==> config.mk <==
export PLATFORM = asap7
export DESIGN_NAME = rx_multichannel_buffer
export DESIGN_NICKNAME = d
export VERILOG_FILES = /design/src/rtl/gpp_txrx_pkg.sv /design/src/rtl/rx_lane_fifo.sv /design/src/rtl/rx_multichannel_buffer.sv
export SDC_FILE = /design/constraint.sdc
export NUM_CORES = 1
export LEC_CHECK = 0
export BUFFER_PORTS_ARGS = -buffer_cell BUFx2_ASAP7_75t_R
export CELL_PAD_IN_SITES_DETAIL_PLACEMENT = 1
export CELL_PAD_IN_SITES_GLOBAL_PLACEMENT = 1
export CORE_MARGIN = 1.2
export CORE_UTILIZATION = 39
export CORNER = BC
export CTS_CLUSTER_DIAMETER = 8
export CTS_CLUSTER_SIZE = 25
export DETAILED_ROUTE_END_ITERATION = 10
export HOLD_SLACK_MARGIN = 15.0
export PLACE_DENSITY = 0.73
export SYNTH_ARGS = -nofsm -noshare
export SYNTH_HDL_FRONTEND = slang
export SYNTH_HIERARCHICAL = 1
export SYNTH_MINIMUM_KEEP_SIZE = 0
export SYNTH_SLANG_ARGS = --single-unit
==> constraint.sdc <==
# times in ps, capacitances in fF
create_clock -name clk -period 840 [get_ports clk]
set_input_delay 168 -clock clk [delete_from_list [all_inputs] [get_ports clk]]
set_output_delay 168 -clock clk [all_outputs]
set_load 5 [all_outputs]
==> src/rtl/gpp_txrx_pkg.sv <==
// Shared lane-format helpers for the GPP photonic transmit/receive blocks.
// A lane is {vld, dest, src, data} with data in the least significant bits.
// Offsets are functions of the id/payload widths so every block agrees on layout.
package gpp_txrx_pkg;

   // Payload always starts at bit 0 of a lane.
   localparam int OFF_DATA = 0;

   // Total lane width: valid bit, destination id, source id, payload.
   function automatic int lane_w(input int id_w, input int data_w);
      return 1 + 2 * id_w + data_w;
   endfunction

   // Source id sits directly above the payload.
   function automatic int off_src(input int id_w, input int data_w);
      return data_w + 0 * id_w;
   endfunction

   // Destination id sits above the source id.
   function automatic int off_dest(input int id_w, input int data_w);
      return data_w + id_w;
   endfunction

   // Valid bit is the lane MSB.
   function automatic int off_vld(input int id_w, input int data_w);
      return data_w + 2 * id_w;
   endfunction

endpackage

==> src/rtl/rx_lane_fifo.sv <==
// Single-lane receive FIFO holding {src, data} entries.
// Latency: a pushed entry is visible at rdata the cycle after the push edge.
// Backpressure: push into a full FIFO is ignored unless a pop frees a slot in the same cycle.
module rx_lane_fifo #(
   parameter int W     = 10,
   parameter int DEPTH = 4
) (
   input  logic         clk,
   input  logic         rst,
   input  logic         push,
   input  logic         pop,
   input  logic [W-1:0] wdata,
   output logic [W-1:0] rdata,
   output logic         empty,
   output logic         full
);
   localparam int PW = $clog2(DEPTH);
   localparam int CW = PW + 1;

   logic [W-1:0]  mem_q [DEPTH];
   logic [PW-1:0] wr_ptr_q, rd_ptr_q;
   logic [CW-1:0] count_q, count_d;
   logic          do_push, do_pop;

   assign empty = (count_q == '0);
   assign full  = (count_q == CW'(DEPTH));
   assign rdata = mem_q[rd_ptr_q];

   // A pop on an empty FIFO is meaningless; a pop frees the slot a full-FIFO push needs.
   assign do_pop  = pop & ~empty;
   assign do_push = push & (~full | do_pop);

   // Occupancy changes only when exactly one of push/pop takes effect.
   always_comb begin
      count_d = count_q;
      if (do_push && !do_pop)
         count_d = count_q + 1'b1;
      else if (do_pop && !do_push)
         count_d = count_q - 1'b1;
   end

   // Pointers wrap naturally modulo DEPTH since DEPTH is a power of two.
   always_ff @(posedge clk or posedge rst) begin
      if (rst) begin
         wr_ptr_q <= '0;
         rd_ptr_q <= '0;
         count_q  <= '0;
      end else begin
         count_q <= count_d;
         if (do_push) wr_ptr_q <= wr_ptr_q + 1'b1;
         if (do_pop)  rd_ptr_q <= rd_ptr_q + 1'b1;
      end
   end

   // Storage needs no reset; validity is tracked by count_q.
   always_ff @(posedge clk) begin
      if (do_push) mem_q[wr_ptr_q] <= wdata;
   end

endmodule

==> src/rtl/rx_multichannel_buffer.sv <==
// Multi-lane WDM receiver: captures packets addressed to this node into per-lane FIFOs.
// Latency: capture 1 cycle into FIFO; read data/valid registered, 1 cycle after rd_en.
// Backpressure: none upstream; packets hitting a full lane are dropped and flagged in ovf.
module rx_multichannel_buffer
   import gpp_txrx_pkg::*;
#(
   parameter int ID_W   = 2,
   parameter int DATA_W = 8,
   parameter int CH     = 4,
   parameter int DEPTH  = 4,
   parameter int BCAST  = 1
) (
   input  logic                                   clk,
   input  logic                                   rst,
   input  logic [CH*lane_w(ID_W, DATA_W)-1:0]     rx_in,
   input  logic [ID_W-1:0]                        id,
   input  logic                                   rtr_write_enable,
   input  logic                                   rd_en,
   input  logic [((CH > 1) ? $clog2(CH) : 1)-1:0] rd_ch,
   input  logic                                   ovf_clr,
   output logic [CH-1:0]                          flag_res,
   output logic [CH-1:0]                          full,
   output logic [CH-1:0]                          ovf,
   output logic [DATA_W-1:0]                      data_out,
   output logic [ID_W-1:0]                        src_out,
   output logic                                   data_valid,
   output logic                                   rd_err
);
   localparam int LW = lane_w(ID_W, DATA_W);
   localparam int EW = ID_W + DATA_W;
   localparam int VO = off_vld(ID_W, DATA_W);
   localparam int DO = off_dest(ID_W, DATA_W);

   logic [CH-1:0]     match, lane_empty, lane_full, pop_vec, ovf_new;
   logic [EW-1:0]     lane_rdata [CH];
   logic [EW-1:0]     head;
   logic              rd_hit, rd_ok;
   logic [CH-1:0]     ovf_q, ovf_d;
   logic [DATA_W-1:0] data_q;
   logic [ID_W-1:0]   src_q;
   logic              dv_q, err_q;

   for (genvar k = 0; k < CH; k++) begin : g_lane
      logic [LW-1:0]   lane;
      logic [ID_W-1:0] dest;
      assign lane = rx_in[k*LW +: LW];
      assign dest = lane[DO +: ID_W];
      // Unicast hit on our id, or broadcast when enabled.
      assign match[k] = lane[VO] & rtr_write_enable &
                        ((dest == id) | ((BCAST != 0) & (dest == '1)));
      rx_lane_fifo #(.W(EW), .DEPTH(DEPTH)) u_fifo (
         .clk   (clk),
         .rst   (rst),
         .push  (match[k]),
         .pop   (pop_vec[k]),
         .wdata (lane[OFF_DATA +: EW]),
         .rdata (lane_rdata[k]),
         .empty (lane_empty[k]),
         .full  (lane_full[k])
      );
   end

   assign flag_res = ~lane_empty;
   assign full     = lane_full;

   // Select the requested lane; an out-of-range rd_ch selects nothing and reads as empty.
   always_comb begin
      rd_hit  = 1'b0;
      head    = '0;
      pop_vec = '0;
      for (int k = 0; k < CH; k++) begin
         if (int'(rd_ch) == k) begin
            rd_hit     = ~lane_empty[k];
            head       = lane_rdata[k];
            pop_vec[k] = rd_en & ~lane_empty[k];
         end
      end
      rd_ok = rd_en & rd_hit;
   end

   // A drop only happens when the lane is full and not being drained this cycle.
   always_comb begin
      ovf_new = match & lane_full & ~pop_vec;
      ovf_d   = (ovf_q & ~{CH{ovf_clr}}) | ovf_new;
   end

   // Sticky overflow bits and the registered read port.
   always_ff @(posedge clk or posedge rst) begin
      if (rst) begin
         ovf_q  <= '0;
         data_q <= '0;
         src_q  <= '0;
         dv_q   <= 1'b0;
         err_q  <= 1'b0;
      end else begin
         ovf_q <= ovf_d;
         dv_q  <= rd_ok;
         err_q <= rd_en & ~rd_ok;
         if (rd_ok) begin
            data_q <= head[DATA_W-1:0];
            src_q  <= head[DATA_W +: ID_W];
         end
      end
   end

   assign ovf        = ovf_q;
   assign data_out   = data_q;
   assign src_out    = src_q;
   assign data_valid = dv_q;
   assign rd_err     = err_q;

endmodule
# ---- After elaboration in Yosys (flattened, before gate mapping)
# Memories as Yosys holds them, arrays and structs flattened.
# Index checks and enable logic that the tools add are counted.
dict set report word_totals {
  latch_bits 0
  output_inout_bits 24
  romBits 0
  memories 4
  word_cells 151
  ram_bits 160
  register_bits 44
  input_bits 61
}
dict set report classes {
  order_cmp 0
  n_mul 0
  eq_ne 15
  bitwise 46
  n_reduce_logical 25
  shift 0
  n_addsub 16
  muxes 28
  div 0
}
# memory words word_bits read_ports rd_clocked_by_memory_dff write_ports line
set memory_table {}
lappend memory_table {{g_lane[0].u_fifo.mem_q} 4 10 1 0 1 rx_lane_fifo.sv:20} ;# logic [W-1:0] mem_q [DEPTH];
lappend memory_table {{g_lane[1].u_fifo.mem_q} 4 10 1 0 1 rx_lane_fifo.sv:20}
lappend memory_table {{g_lane[2].u_fifo.mem_q} 4 10 1 0 1 rx_lane_fifo.sv:20}
lappend memory_table {{g_lane[3].u_fifo.mem_q} 4 10 1 0 1 rx_lane_fifo.sv:20}
# cell count
set op_table {}
lappend op_table {{2-to-1 mux 10 bit} 4}
lappend op_table {{2-to-1 mux 3 bit} 8}
lappend op_table {{bitwise AND 1 bit} 22}
lappend op_table {{adder 2 x 1 -> 2 bit (second input constant)} 8}
lappend op_table {{2-to-1 mux 1 bit} 16}
lappend op_table {{adder 3 x 1 -> 3 bit (second input constant)} 4}
lappend op_table {{bitwise AND 4 bit} 3}
lappend op_table {{== test 2 bit (second input constant)} 6}
lappend op_table {{== test 3 bit (second input constant)} 4}
lappend op_table {{zero test 3 bit} 4}
lappend op_table {{NOT 4 bit} 3}
lappend op_table {{subtractor 3 x 1 -> 3 bit (second input constant)} 4}
lappend op_table {{NOT 1 bit} 9}
lappend op_table {{== test 2 bit} 4}
lappend op_table {{logical AND 1 bit} 8}
lappend op_table {{zero test 1 bit} 8}
lappend op_table {{OR 1 bit} 8}
lappend op_table {{nonzero test 2 bit} 4}
lappend op_table {{OR 4 bit} 1}
lappend op_table {{== test 2 x 1 -> 1 bit (second input constant)} 1}
lappend op_table {{zero test 2 bit} 1}

# ---- Depth between registers and ports, before layout
# Gate-level depths: netlist of run 1.
dict set report logic_depth {
  ltp_word 11
  ltp_mapped 12
  ltp_nobuf 10
}

# ---- Hierarchy
# The synthesis of run 1 kept the hierarchy.
# mod cells_per_inst area_per_inst_um2 seq_area_each_um2 n_inst
set by_module_without_submodules {}
lappend by_module_without_submodules {{rx_lane_fifo (g_lane[0].u_fifo ...)} 264 34.409 14.318 3}
lappend by_module_without_submodules {{rx_lane_fifo (g_lane[1].u_fifo)} 274 34.802 14.318 1}
lappend by_module_without_submodules {rx_multichannel_buffer 179 20.354 6.065 1}

# ---- Least setup slack after synthesis of run 1
# No wires, ideal clock.
dict set report synth_path {
  path_kind {input -> register}
  start {input id[1]}
  end {register g_lane[1].u_fifo.count_q[1]}
  cell_stages 10
  required_time_ps 825.3
  n_path_buf 1
  setup_ps 14.7
  arrival_time_ps 360.3
  setup_slack_ps 465.0
  path_cell_list {INVx2 > AO21x1 > AO221x1 > INVx1 > BUFx2 > OA211x2 > FAx1 > OA21x2 > OA21x2 > AO21x1}
}
dict set report synth_between {
  elab_cells_between_ends 9
  classes_between {eq/ne (1); mux (1); bitwise (3); reduce/logical (4)}
}
# element line
set synth_rtl {}
lappend synth_rtl {{start, declared} rx_multichannel_buffer.sv:16} ;# input logic [ID_W-1:0] id,
lappend synth_rtl {{== test 2 bit} rx_multichannel_buffer.sv:50} ;# ((dest == id) | ((BCAST != 0) & (dest == '1)));
lappend synth_rtl {{OR 1 bit} rx_multichannel_buffer.sv:50}
lappend synth_rtl {{bitwise AND 1 bit} rx_multichannel_buffer.sv:49} ;# assign match[k] = lane[VO] & rtr_write_enable &
lappend synth_rtl {{net match[1]} rx_multichannel_buffer.sv:34} ;# logic [CH-1:0] match, lane_empty, lane_full, pop_vec, ovf_new;
lappend synth_rtl {{bitwise AND 1 bit} rx_lane_fifo.sv:31} ;# assign do_push = push & (~full | do_pop);
lappend synth_rtl {{logical AND 1 bit} rx_lane_fifo.sv:36} ;# if (do_push && !do_pop)
lappend synth_rtl {{2-to-1 mux 3 bit} rx_lane_fifo.sv:36}
lappend synth_rtl {{net g_lane[1].u_fifo.count_d[1]} rx_lane_fifo.sv:22} ;# logic [CW-1:0] count_q, count_d;
lappend synth_rtl {{end signal, assigned} rx_lane_fifo.sv:49} ;# count_q <= count_d;
lappend synth_rtl {{end, declared} rx_lane_fifo.sv:22}
# The timed path passes the listed nets, and every way through them passes these cells.
# A chain may end at the register's enable or synchronous reset.

# ---- Worst setup path in the final report of run 1
dict set report layout_path {
  start {input rd_ch[1] (netlist bit)}
  end {memory g_lane[0].u_fifo.mem_q[3][2]}
}
dict set report layout_between {
  elab_chain_len 7
}
# element line
set layout_rtl {}
lappend layout_rtl {{start, declared} rx_multichannel_buffer.sv:19} ;# input logic [((CH > 1) ? $clog2(CH) : 1)-1:0] rd_ch,
lappend layout_rtl {{zero test 2 bit} rx_multichannel_buffer.sv:72} ;# if (int'(rd_ch) == k) begin
lappend layout_rtl {{2-to-1 mux 1 bit} rx_multichannel_buffer.sv:72}
lappend layout_rtl {{net pop_vec[0]} rx_multichannel_buffer.sv:34}
lappend layout_rtl {{bitwise AND 1 bit} rx_lane_fifo.sv:30} ;# assign do_pop = pop & ~empty;
lappend layout_rtl {{OR 1 bit} rx_lane_fifo.sv:31}
lappend layout_rtl {{bitwise AND 1 bit} rx_lane_fifo.sv:31}
lappend layout_rtl {{2-to-1 mux 1 bit} rx_lane_fifo.sv:57} ;# if (do_push) mem_q[wr_ptr_q] <= wdata;
lappend layout_rtl {{2-to-1 mux 1 bit (not written as such)} rx_lane_fifo.sv:57}
lappend layout_rtl {{end, declared} rx_lane_fifo.sv:20}
# The timed path passes the listed nets, and every way through them passes these cells.

==> reports/metrics.cfg, run 1 <==
[finish]
diodes=0
postLayoutCellArea_um2=167
final_cell_mix=NAND2x1 (180), INVx1 (166), DFFHQNx1 (160)
syn_to_final_growth_pct=5.27
final_common_cell=NAND2x1
stdcell_count=1459
utilization=0.415
layout.nets=1361
drive_gt1_frac=0.348

[placed_design]
io_buffers=84
dp.cells=1427
placed_area_um2=161
gp_routability_congestion=0.543
dp_slack_ps=380
dp_hpwl_um=2390

[die]
num_rows=74
pin_count=85
die-area_um2=509
core_area_um2=401
die_h_um=22.6
fp.dieW_um=22.6
start_util=0.395

[drt]
routed_wl_um=3360
ant_nets=0
via_count=10600
m4_length_um=269
drc=0
dr.pass1.iters=4
drt-m2-wl_um=1460
first_iter_violations=264
avgRoutedWirePerCell_um=2.30
dr_wl_m3_um=1560
via_per_inst=7.27

[power]
power_density_nw_per_um2=12300
p_leak_nw=96.7
vdd_drop_max_mv=2.65

[sta]
finalCritPeriodShare=0.464
setup_violations=0
fin_tns_setup_ps=0
setup_ws_ps=450
rsz0062_at_grt=no
finalHoldViolations=0
fmax_mhz=2560
tightest_slew_ps=136
fin_crit_ps=390
slew_headroom=0.575
fin_skew_ps=6.40
slew_viol_final=0

[clock_network]
holdBufCountCts=0
cts_buffer_depth=3
cts_setup_buffers=0
clk_pin_slew_ps=20
cts_tree=built
cts_made_buffers=18
h-tree-depth=1
post_cts_resized=0
clk_latency_ps=71
cts_sinks=204
cts_root_buf=BUFx4

[synth]
synthSimpleGateAreaFrac=0.202
ys_async_sr_fraction=0.216
syn_avg_cell_area_um2=0.127
synthAdderAreaFrac=0.00129
yosysSeqAreaShare=0.400
synth_compound_area_frac=0.265
netlist_area_um2=158
ys_ff_latch=204
synth_ff_type=DFFHQNx1
synth_comb_area_leader=compound AO/OA/AOI/OAI gates
synth-xor-area-share=0.0215
ys_types=37
synthesis.instances=1245
yosysWarnings=36

[status]
run_status=completed

[min_path]
min_path_cells=1
min_path_type=reg -> reg
hp-start=ovf[1]$_DFF_PP0_

[critical_path]
arrival_ps=450
end_kind=flop
startpoint=rd_ch[1]
critical_path.max_fanout=23
reg2regPathDepth=10
worst_ep_required_time_ps=900
critPathLaunchType=input pin
rr_startpoint=g_lane[1].u_fifo/count_q[0]$_DFFE_PP0P_
crit_type=in -> reg

[global_route]
grt_pass1_vias=9829
grt_first_pass_wirelength_um=5210
grt_max_degree=43
track_usage=0.0779
overflow=0

[job]
cap_violations=0

==> state kept, by name, indices dropped and copies added (netlist names) <==
name and cells:
ovf 4, data_out 8, g_lane.u_fifo/mem_q 160, g_lane.u_fifo/wr_ptr_q 8, src_out 2, data_valid 1, rd_err 1, g_lane.u_fifo/count_q 12
g_lane.u_fifo/rd_ptr_q 8
==> critical path, stage by stage <==
cell and delay (ps):
BUFx2 23, INVx1 30, NAND2x1 45, OR3x1 23, INVx1 22, OR2x2 26, OA211x2 47, NAND2x2 33
AO21x2 22
==> synth_stat cells (all sizes together) (18+ instances only) <==
master | instances | area [µm²]
OR3 | 20 | 1.75
DFFHQN | 160 | 46.7
AND3 | 107 | 9.36
BUF | 93 | 9.84
OR2 | 18 | 1.66
DFFASRHQN | 44 | 16.7
INV | 169 | 7.44
AO21 | 148 | 14.1
OA21 | 120 | 12.2
OA211 | 74 | 8.63
NAND2 | 189 | 17.1
OAI21 | 22 | 2.57
==> per-layer routing <==
layer | part of all wire | vias up | global-route usage
M1 | - | 4169 | -
M2 | 0.44 | 5956 | 0.197
M3 | 0.46 | 423 | 0.150
M4 | 0.080 | 62 | 0.0211
M5 | 0.021 | 0 | 0.0114
M6 | 0 | 0 | 0
M7 | 0 | - | 0
==> worst paths after layout <==
path / to / slack [ps]
max in group asynchronous: ovf[0]$_DFF_PP0_ / 682
min reg2reg: ovf[1]$_DFF_PP0_ / 40
max: g_lane[0].u_fifo/mem_q[3][2]$_DFFE_PP_ / 450
min in group asynchronous: g_lane[0].u_fifo/wr_ptr_q[1]$_DFFE_PP0P_ / 116
min: ovf[1]$_DFF_PP0_ / 40
max reg2reg: g_lane[1].u_fifo/count_q[1]$_DFFE_PP0P_ / 510
==> power breakdown <==
part	internal [mW]	total, mW	leakage [nW]	switching [mW]
combinational	0.490	0.928	63.0	0.438
sequential	0.682	0.837	29.2	0.155
clock	0.123	0.283	4.48	0.160
total	1.29	2.05	96.7	0.753
==> layout make-up <==
type	instances	area, µm²
sequential	204	63.3
clock buffer	21	3.46
fill	2477	235
timing repair buffer	88	6.47
tap	148	4.32
inverter	169	7.44
tie	44	1.92
multi-input combinational	774	77.6
clock inverter	11	2.23
==> per-stage QoR <==
stage,power [mW],hold WS (ps)
finish,2.05,40.1
global route,2.12,41.5
CTS,2.06,40.2
detailed placement,1.78,39.4
global placement,1.77,38.7
floorplan,1.69,37.0
==> logic make-up after synthesis <==
family	Yosys count
AOI/OAI and AO/OA	395
and+or+nand+nor	357
buffers and inverters	262
DFF	204
xor gates and xnor gates	21
other	5
adders and majority gates	1
Power figures use the tool's default switching activity.
==> inputs of run 2 (changes only) <==
- PLACE_DENSITY: 0.73 -> 0.75
- clock period: 840 -> 350 ps (I/O delays scaled with it)
==> reports/metrics.cfg, run 2 (synthesis results as in run 1) <==
[critical_path]
startpoint=g_lane[3].u_fifo/count_q[2]$_DFFE_PP0P_  ; was rd_ch[1]
critical_path.max_fanout=23  ; unchanged
cp-endpoint=g_lane[3].u_fifo/mem_q[1][3]$_DFFE_PP_  ; was g_lane[0].u_fifo/mem_q[3][2]$_DFFE_PP_
cp_top_family=simple AND/OR/NAND/NOR gates  ; unchanged
cp.depth=7  ; was 9
end_kind=flop  ; unchanged
crit_path_max_incr_delay_ps=64  ; was 47 ps
r2r_slack_ps=57  ; was 510 ps
cp.buffers_inverters=1  ; was 3
arrival_ps=354  ; was 450 ps
crit_slowest_cell=DFFASRHQNx1  ; was OA211x2
worst_ep_required_time_ps=411  ; was 900 ps
rr_startpoint=g_lane[3].u_fifo/count_q[2]$_DFFE_PP0P_  ; was g_lane[1].u_fifo/count_q[0]$_DFFE_PP0P_
reg2regPathDepth=7  ; was 10
path_cells=AND3x1 > OR3x1 > INVx1 > OR2x2 > OA211x2 > NAND2x2 > AO21x2  ; was BUFx2 > INVx1 > NAND2x1 > OR3x1 > INVx1 > OR2x2 > OA211x2 > NAND2x2 > AO21x2
crit_type=reg -> reg  ; was in -> reg
regToRegEndpoint=g_lane[3].u_fifo/mem_q[1][3]$_DFFE_PP_  ; was g_lane[1].u_fifo/count_q[1]$_DFFE_PP0P_
critPathLaunchType=flop  ; was input pin

[sta]
setup_violations=0  ; unchanged
fin_crit_ps=293
tightest_slew_ps=141  ; was 136 ps
rsz0062_at_grt=no  ; unchanged
fmax_mhz=3410
fin_tns_setup_ps=0  ; unchanged
fin_skew_ps=6.99  ; was 6.40 ps
slew_headroom=0.559  ; was 0.575
finalCritPeriodShare=0.837
finalHoldViolations=0  ; unchanged
slew_viol_final=0  ; unchanged

[placed_design]
dp.cells=1445  ; was 1427
gp_routability_congestion=0.555  ; was 0.543
dp_hpwl_um=2400  ; was 2390 µm
io_buffers=84  ; unchanged

[drt]
first_iter_violations=169  ; was 264
via_per_inst=7.17  ; was 7.27
dr.pass1.iters=4  ; unchanged
m4_length_um=263  ; was 269 µm
routed_wl_um=3390  ; was 3360 µm
avgRoutedWirePerCell_um=2.25  ; was 2.30 µm
drc=0  ; unchanged
ant_nets=0  ; unchanged
dr_wl_m3_um=1570  ; was 1560 µm
drt-m2-wl_um=1470  ; was 1460 µm
via_count=10800  ; was 10.6k

[finish]
regMostFlops=g_lane.u_fifo/mem_q  ; unchanged
final_common_cell=NAND2x1  ; unchanged
drive_gt1_frac=0.369  ; was 0.348
diodes=0  ; unchanged
layout.nets=1406  ; was 1361
reg.largest.list=g_lane.u_fifo/mem_q (160), g_lane.u_fifo/count_q (12)  ; unchanged
final_cell_mix=NAND2x1 (180), INVx1 (166), DFFHQNx1 (160)  ; unchanged
fillers=2542  ; was 2477
syn_to_final_growth_pct=7.58  ; was 5.27%
largest_reg_flops=160  ; unchanged
stdcell_count=1502  ; was 1459

[die]
core_area_um2=401  ; unchanged
fp.dieW_um=22.6  ; unchanged
die_h_um=22.6  ; unchanged
pin_count=85  ; unchanged
die-area_um2=509  ; unchanged
start_util=0.395  ; unchanged
num_rows=74  ; unchanged

[clock_network]
cts_sinks=204  ; unchanged
clk_latency_ps=72  ; was 71 ps
cts_tree=built  ; unchanged
post_cts_resized=0  ; unchanged
cts_root_buf=BUFx4  ; unchanged
cts_made_buffers=17  ; was 18
cts_buffer_depth=3  ; unchanged
h-tree-depth=1  ; unchanged
clk_pin_slew_ps=19  ; was 20 ps

[global_route]
overflow=0  ; unchanged
grt_max_degree=43  ; unchanged
track_usage=0.0786  ; was 0.0779
grt_first_pass_wirelength_um=5230  ; was 5210 µm
grt_pass1_vias=9992  ; was 9829

[min_path]
min_path_type=in -> reg  ; was reg -> reg
min_path_cells=2  ; was 1

[job]
cap_violations=0  ; unchanged

[status]
run_status=completed  ; unchanged

[power]
power_density_nw_per_um2=28600  ; was 12300 nW/µm²
p_leak_nw=98.8  ; was 96.7 nW
vdd_drop_max_mv=5.43  ; was 2.65 mV

## run 2: worst min path at each step
stage,endpoint,slack (ps),start
after floorplan,ovf[1]$_DFF_PP0_,37,ovf[1]$_DFF_PP0_
after global placement,ovf[1]$_DFF_PP0_,43,ovf[1]$_DFF_PP0_
after detailed placement,ovf[1]$_DFF_PP0_,42,ovf[1]$_DFF_PP0_
after CTS,g_lane[2].u_fifo/mem_q[0][8]$_DFFE_PP_,15,rx_in[34]
after global routing,g_lane[1].u_fifo/mem_q[0][2]$_DFFE_PP_,15,rx_in[15]
final,g_lane[1].u_fifo/mem_q[0][2]$_DFFE_PP_,19,rx_in[15]
## run 2: timing repair
item | CTS | global route
hold endpoints to repair | 31 | 12
setup buffers | 0 | 0
hold buffers | 19 | 9
## run 2: routing by layer
metal,part of all wire,up-vias,track usage
M1,-,4257,-
M2,0.43,6015,0.197
M3,0.46,421,0.152
M4,0.078,70,0.0188
M5,0.025,0,0.0155
M6,0,0,0
M7,0,-,0
## run 2: cell type report
cell class | instances | area [µm²] | share of cell area
Sequential cell | 204 | 63.3 | 0.372
Tap cell | 148 | 4.32 | 0.0253
Inverter | 169 | 7.44 | 0.0436
Clock inverter | 9 | 2.61 | 0.0153
Clock buffer | 20 | 3.06 | 0.0180
Multi-Input combinational cell | 774 | 77.6 | 0.455
Tie cell | 44 | 1.92 | 0.0113
Timing Repair Buffer | 134 | 10.1 | 0.0596
## run 2: metrics by stage
stage | utilization | cell area, µm² | setup slack, ps | total power, mW | hold slack, ps
final | 0.425 | 170 | 57.1 | 4.87 | 18.5
after global routing | 0.425 | 170 | 45.8 | 5.05 | 15.0
after CTS | 0.423 | 170 | 59.6 | 4.89 | 15.2
after detailed placement | 0.405 | 163 | 44.4 | 4.28 | 41.8
after global placement | 0.405 | 163 | 48.5 | 4.26 | 42.8
after floorplan | - | 160 | 45.2 | 4.05 | 37.0
## run 2: report_power, final
part | total [mW] | switching [mW] | internal (mW)
Sequential | 1.96 | 0.320 | 1.64
Combinational | 2.30 | 1.10 | 1.20
Clock | 0.615 | 0.363 | 0.251
==> inputs of run 3 (changes only) <==
- clock period: 350 -> 260 ps (I/O delays scaled with it)
==> reports/metrics.cfg, run 3 (synthesis results as in run 1) <==
[clock_network]
cts_tree=built  ; unchanged
cts_buffer_depth=3  ; unchanged
cts_sinks=204  ; unchanged
clk_pin_slew_ps=18  ; was 19 ps
cts_made_buffers=17  ; unchanged
clk_latency_ps=71  ; was 72 ps
h-tree-depth=1  ; unchanged
cts_setup_buffers=0  ; unchanged
cts_root_buf=BUFx4  ; unchanged

[sta]
setup_violations=0  ; unchanged
slew_viol_final=0  ; unchanged
finalCritPeriodShare=0.993  ; was 0.837
tightest_slew_ps=108  ; was 141 ps
slew_headroom=0.662  ; was 0.559
fin_crit_ps=258  ; was 293 ps
fmax_mhz=3870  ; was 3410 MHz
fin_skew_ps=5.51  ; was 6.99 ps
hold_ws_ps=18.8  ; was 18.5 ps
setup_ws_ps=1.72  ; was 57.1 ps
finalHoldViolations=0  ; unchanged
rsz0062_at_grt=yes  ; was no

[global_route]
track_usage=0.0838  ; was 0.0786
grt_max_degree=43  ; unchanged
gr-usage-m4=0.0147  ; was 0.0188
top_usage_layer=M2  ; unchanged
grt_first_pass_wirelength_um=5580  ; was 5230 µm
use_m2=0.209  ; was 0.197
use_m3=0.167  ; was 0.152
overflow=0  ; unchanged
grt_pass1_vias=10800  ; was 9992

[finish]
reg.largest.list=g_lane.u_fifo/mem_q (160), g_lane.u_fifo/count_q (12)  ; unchanged
final_common_cell=NAND2x1  ; unchanged
syn_to_final_growth_pct=14.0  ; was 7.58%
final_cell_mix=NAND2x1 (180), BUFx2 (175), INVx1 (165)  ; was NAND2x1 (180), INVx1 (166), DFFHQNx1 (160)
layout.nets=1517  ; was 1406
largest_reg_flops=160  ; unchanged
diodes=0  ; unchanged
fillers=2642  ; was 2542
drive_gt1_frac=0.418  ; was 0.369
regMostFlops=g_lane.u_fifo/mem_q  ; unchanged

[critical_path]
cp.depth=10  ; was 7
crit_path_frequent_cell=OA21x2
arrival_ps=316  ; was 354 ps
crit_slowest_cell=DFFASRHQNx1  ; unchanged
critical_path.max_fanout=4  ; was 23
cp_top_family=compound AO/OA/AOI/OAI gates  ; was simple AND/OR/NAND/NOR gates
cp.buffers_inverters=2  ; was 1
crit_path_max_incr_delay_ps=45  ; was 64 ps
path_cells=AND3x2 > INVx2 > AND4x1 > INVx1 > OR2x2 > OA211x2 > FAx1 > OA21x2 > OA21x2 > AO21x1  ; was AND3x1 > OR3x1 > INVx1 > OR2x2 > OA211x2 > NAND2x2 > AO21x2
crit_type=reg -> reg  ; unchanged
end_kind=flop  ; unchanged
critPathLaunchType=flop  ; unchanged
reg2regPathDepth=10  ; was 7
worst_ep_required_time_ps=318  ; was 411 ps

[placed_design]
io_buffers=84  ; unchanged
gp_routability_congestion=0.559  ; was 0.555
dp_slack_ps=-2.85  ; was 44.4 ps
dp_hpwl_um=2520  ; was 2400 µm

[die]
pin_count=85  ; unchanged
num_rows=74  ; unchanged
start_util=0.395  ; unchanged
die-area_um2=509  ; unchanged
fp.dieW_um=22.6  ; unchanged
core_area_um2=401  ; unchanged
die_h_um=22.6  ; unchanged

[drt]
routed_wl_um=3560  ; was 3390 µm
ant_nets=0  ; unchanged
first_iter_violations=237  ; was 169
avgRoutedWirePerCell_um=2.20  ; was 2.25 µm
via_per_inst=7.08  ; was 7.17
via_count=11400  ; was 10.8k
dr.pass1.iters=4  ; unchanged
drc=0  ; unchanged

[min_path]
min_path_cells=4  ; was 2
min_path_type=in -> reg  ; unchanged

[job]
cap_violations=0  ; unchanged

[power]
power_density_nw_per_um2=37300  ; was 28600 nW/µm²
p_leak_nw=109  ; was 98.8 nW
vdd_drop_max_mv=7.29  ; was 5.43 mV
p_total_mw=6.74  ; was 4.87 mW

[status]
run_status=completed  ; unchanged

-- run 3: cell count changes in the layout (fill, tap and decap cells not counted), moves of 2 or more --
| cell | previous run | this run |
|---|---|---|
| BUFx4f | 2 | 0 |
| BUFx24 | 0 | 2 |
| CKINVDCx10 | 2 | 0 |
| INVx6 | 0 | 2 |
| BUFx2 | 113 | 175 |
| BUFx3 | 21 | 57 |
| CKINVDCx8 | 0 | 2 |
| BUFx6f | 1 | 13 |
-- run 3: power breakdown --
group	leakage, nW	internal, mW	switching (mW)
logic	75.2	1.69	1.56
registers	29.2	2.20	0.372
clock network	4.47	0.418	0.495
total	109	4.31	2.43
-- run 3: per-stage QoR --
| stage | cell area (µm²) | util | TNS, ps | instances |
|---|---|---|---|---|
| 6_report | 181 | 0.450 | 0 | 1613 |
| 4_1_cts | 181 | 0.450 | 0 | 1612 |
| 5_1_grt | 181 | 0.450 | -7.73 | 1613 |
| 3_5_place_dp | 168 | 0.418 | -2.85 | 1493 |
| 2_1_floorplan | 160 | - | -65.2 | 1284 |
| 3_3_place_gp | 168 | 0.418 | 0 | 1493 |
-- run 3: what timing repair did --
| action | CTS | global route |
|---|---|---|
| endpoints found under the setup margin | 0 | 1 |
| resized for setup | 0 | 0 |
| hold endpoints to repair | 205 | 1 |
| hold buffers | 90 | 1 |
-- run 3: final cells by class --
class / instances / area (µm²) / area share
multi-input cells: 774 / 77.6 / 0.430
flip-flops and latches: 204 / 63.3 / 0.351
clock buffers: 19 / 3.63 / 0.0201
tie cells: 44 / 1.92 / 0.0107
well taps: 148 / 4.32 / 0.0239
repair buffers: 245 / 19.6 / 0.109
inverters: 169 / 7.45 / 0.0413
clock inverters: 10 / 2.71 / 0.0150
-- run 3: final timing paths --
kind,slack (ps),endpoint,startpoint
worst min-delay path,19,g_lane[0].u_fifo/mem_q[1][5]$_DFFE_PP_,rx_in[5]
min in group asynchronous,22,ovf[1]$_DFF_PP0_,rst
worst min register to register,45,g_lane[1].u_fifo/mem_q[1][0]$_DFFE_PP_,g_lane[1].u_fifo/mem_q[1][0]$_DFFE_PP_
max in group asynchronous,215,data_out[0]$_DFFE_PP0P_,rst
worst max-delay path,2,g_lane[1].u_fifo/count_q[1]$_DFFE_PP0P_,g_lane[1].u_fifo/count_q[1]$_DFFE_PP0P_
worst max register to register,2,g_lane[1].u_fifo/count_q[1]$_DFFE_PP0P_,g_lane[1].u_fifo/count_q[1]$_DFFE_PP0P_
-- run 3: routing by layer --
| layer | wire length [µm] | part of all wire |
|---|---|---|
| M6 | 0 | 0 |
| M3 | 1700 | 0.48 |
| M2 | 1510 | 0.43 |
| M4 | 264 | 0.074 |
| M7 | 0 | 0 |
| M5 | 76 | 0.021 |
-- run 3: worst register-to-register path, stage by stage (launching register included) --
cell         delay (ps)
DFFASRHQNx1          45
AND3x2               22
INVx2                10
AND4x1               30
INVx1                11
OR2x2                18
OA211x2              27
FAx1                 36
OA21x2               20
OA21x2               15
AO21x1               13
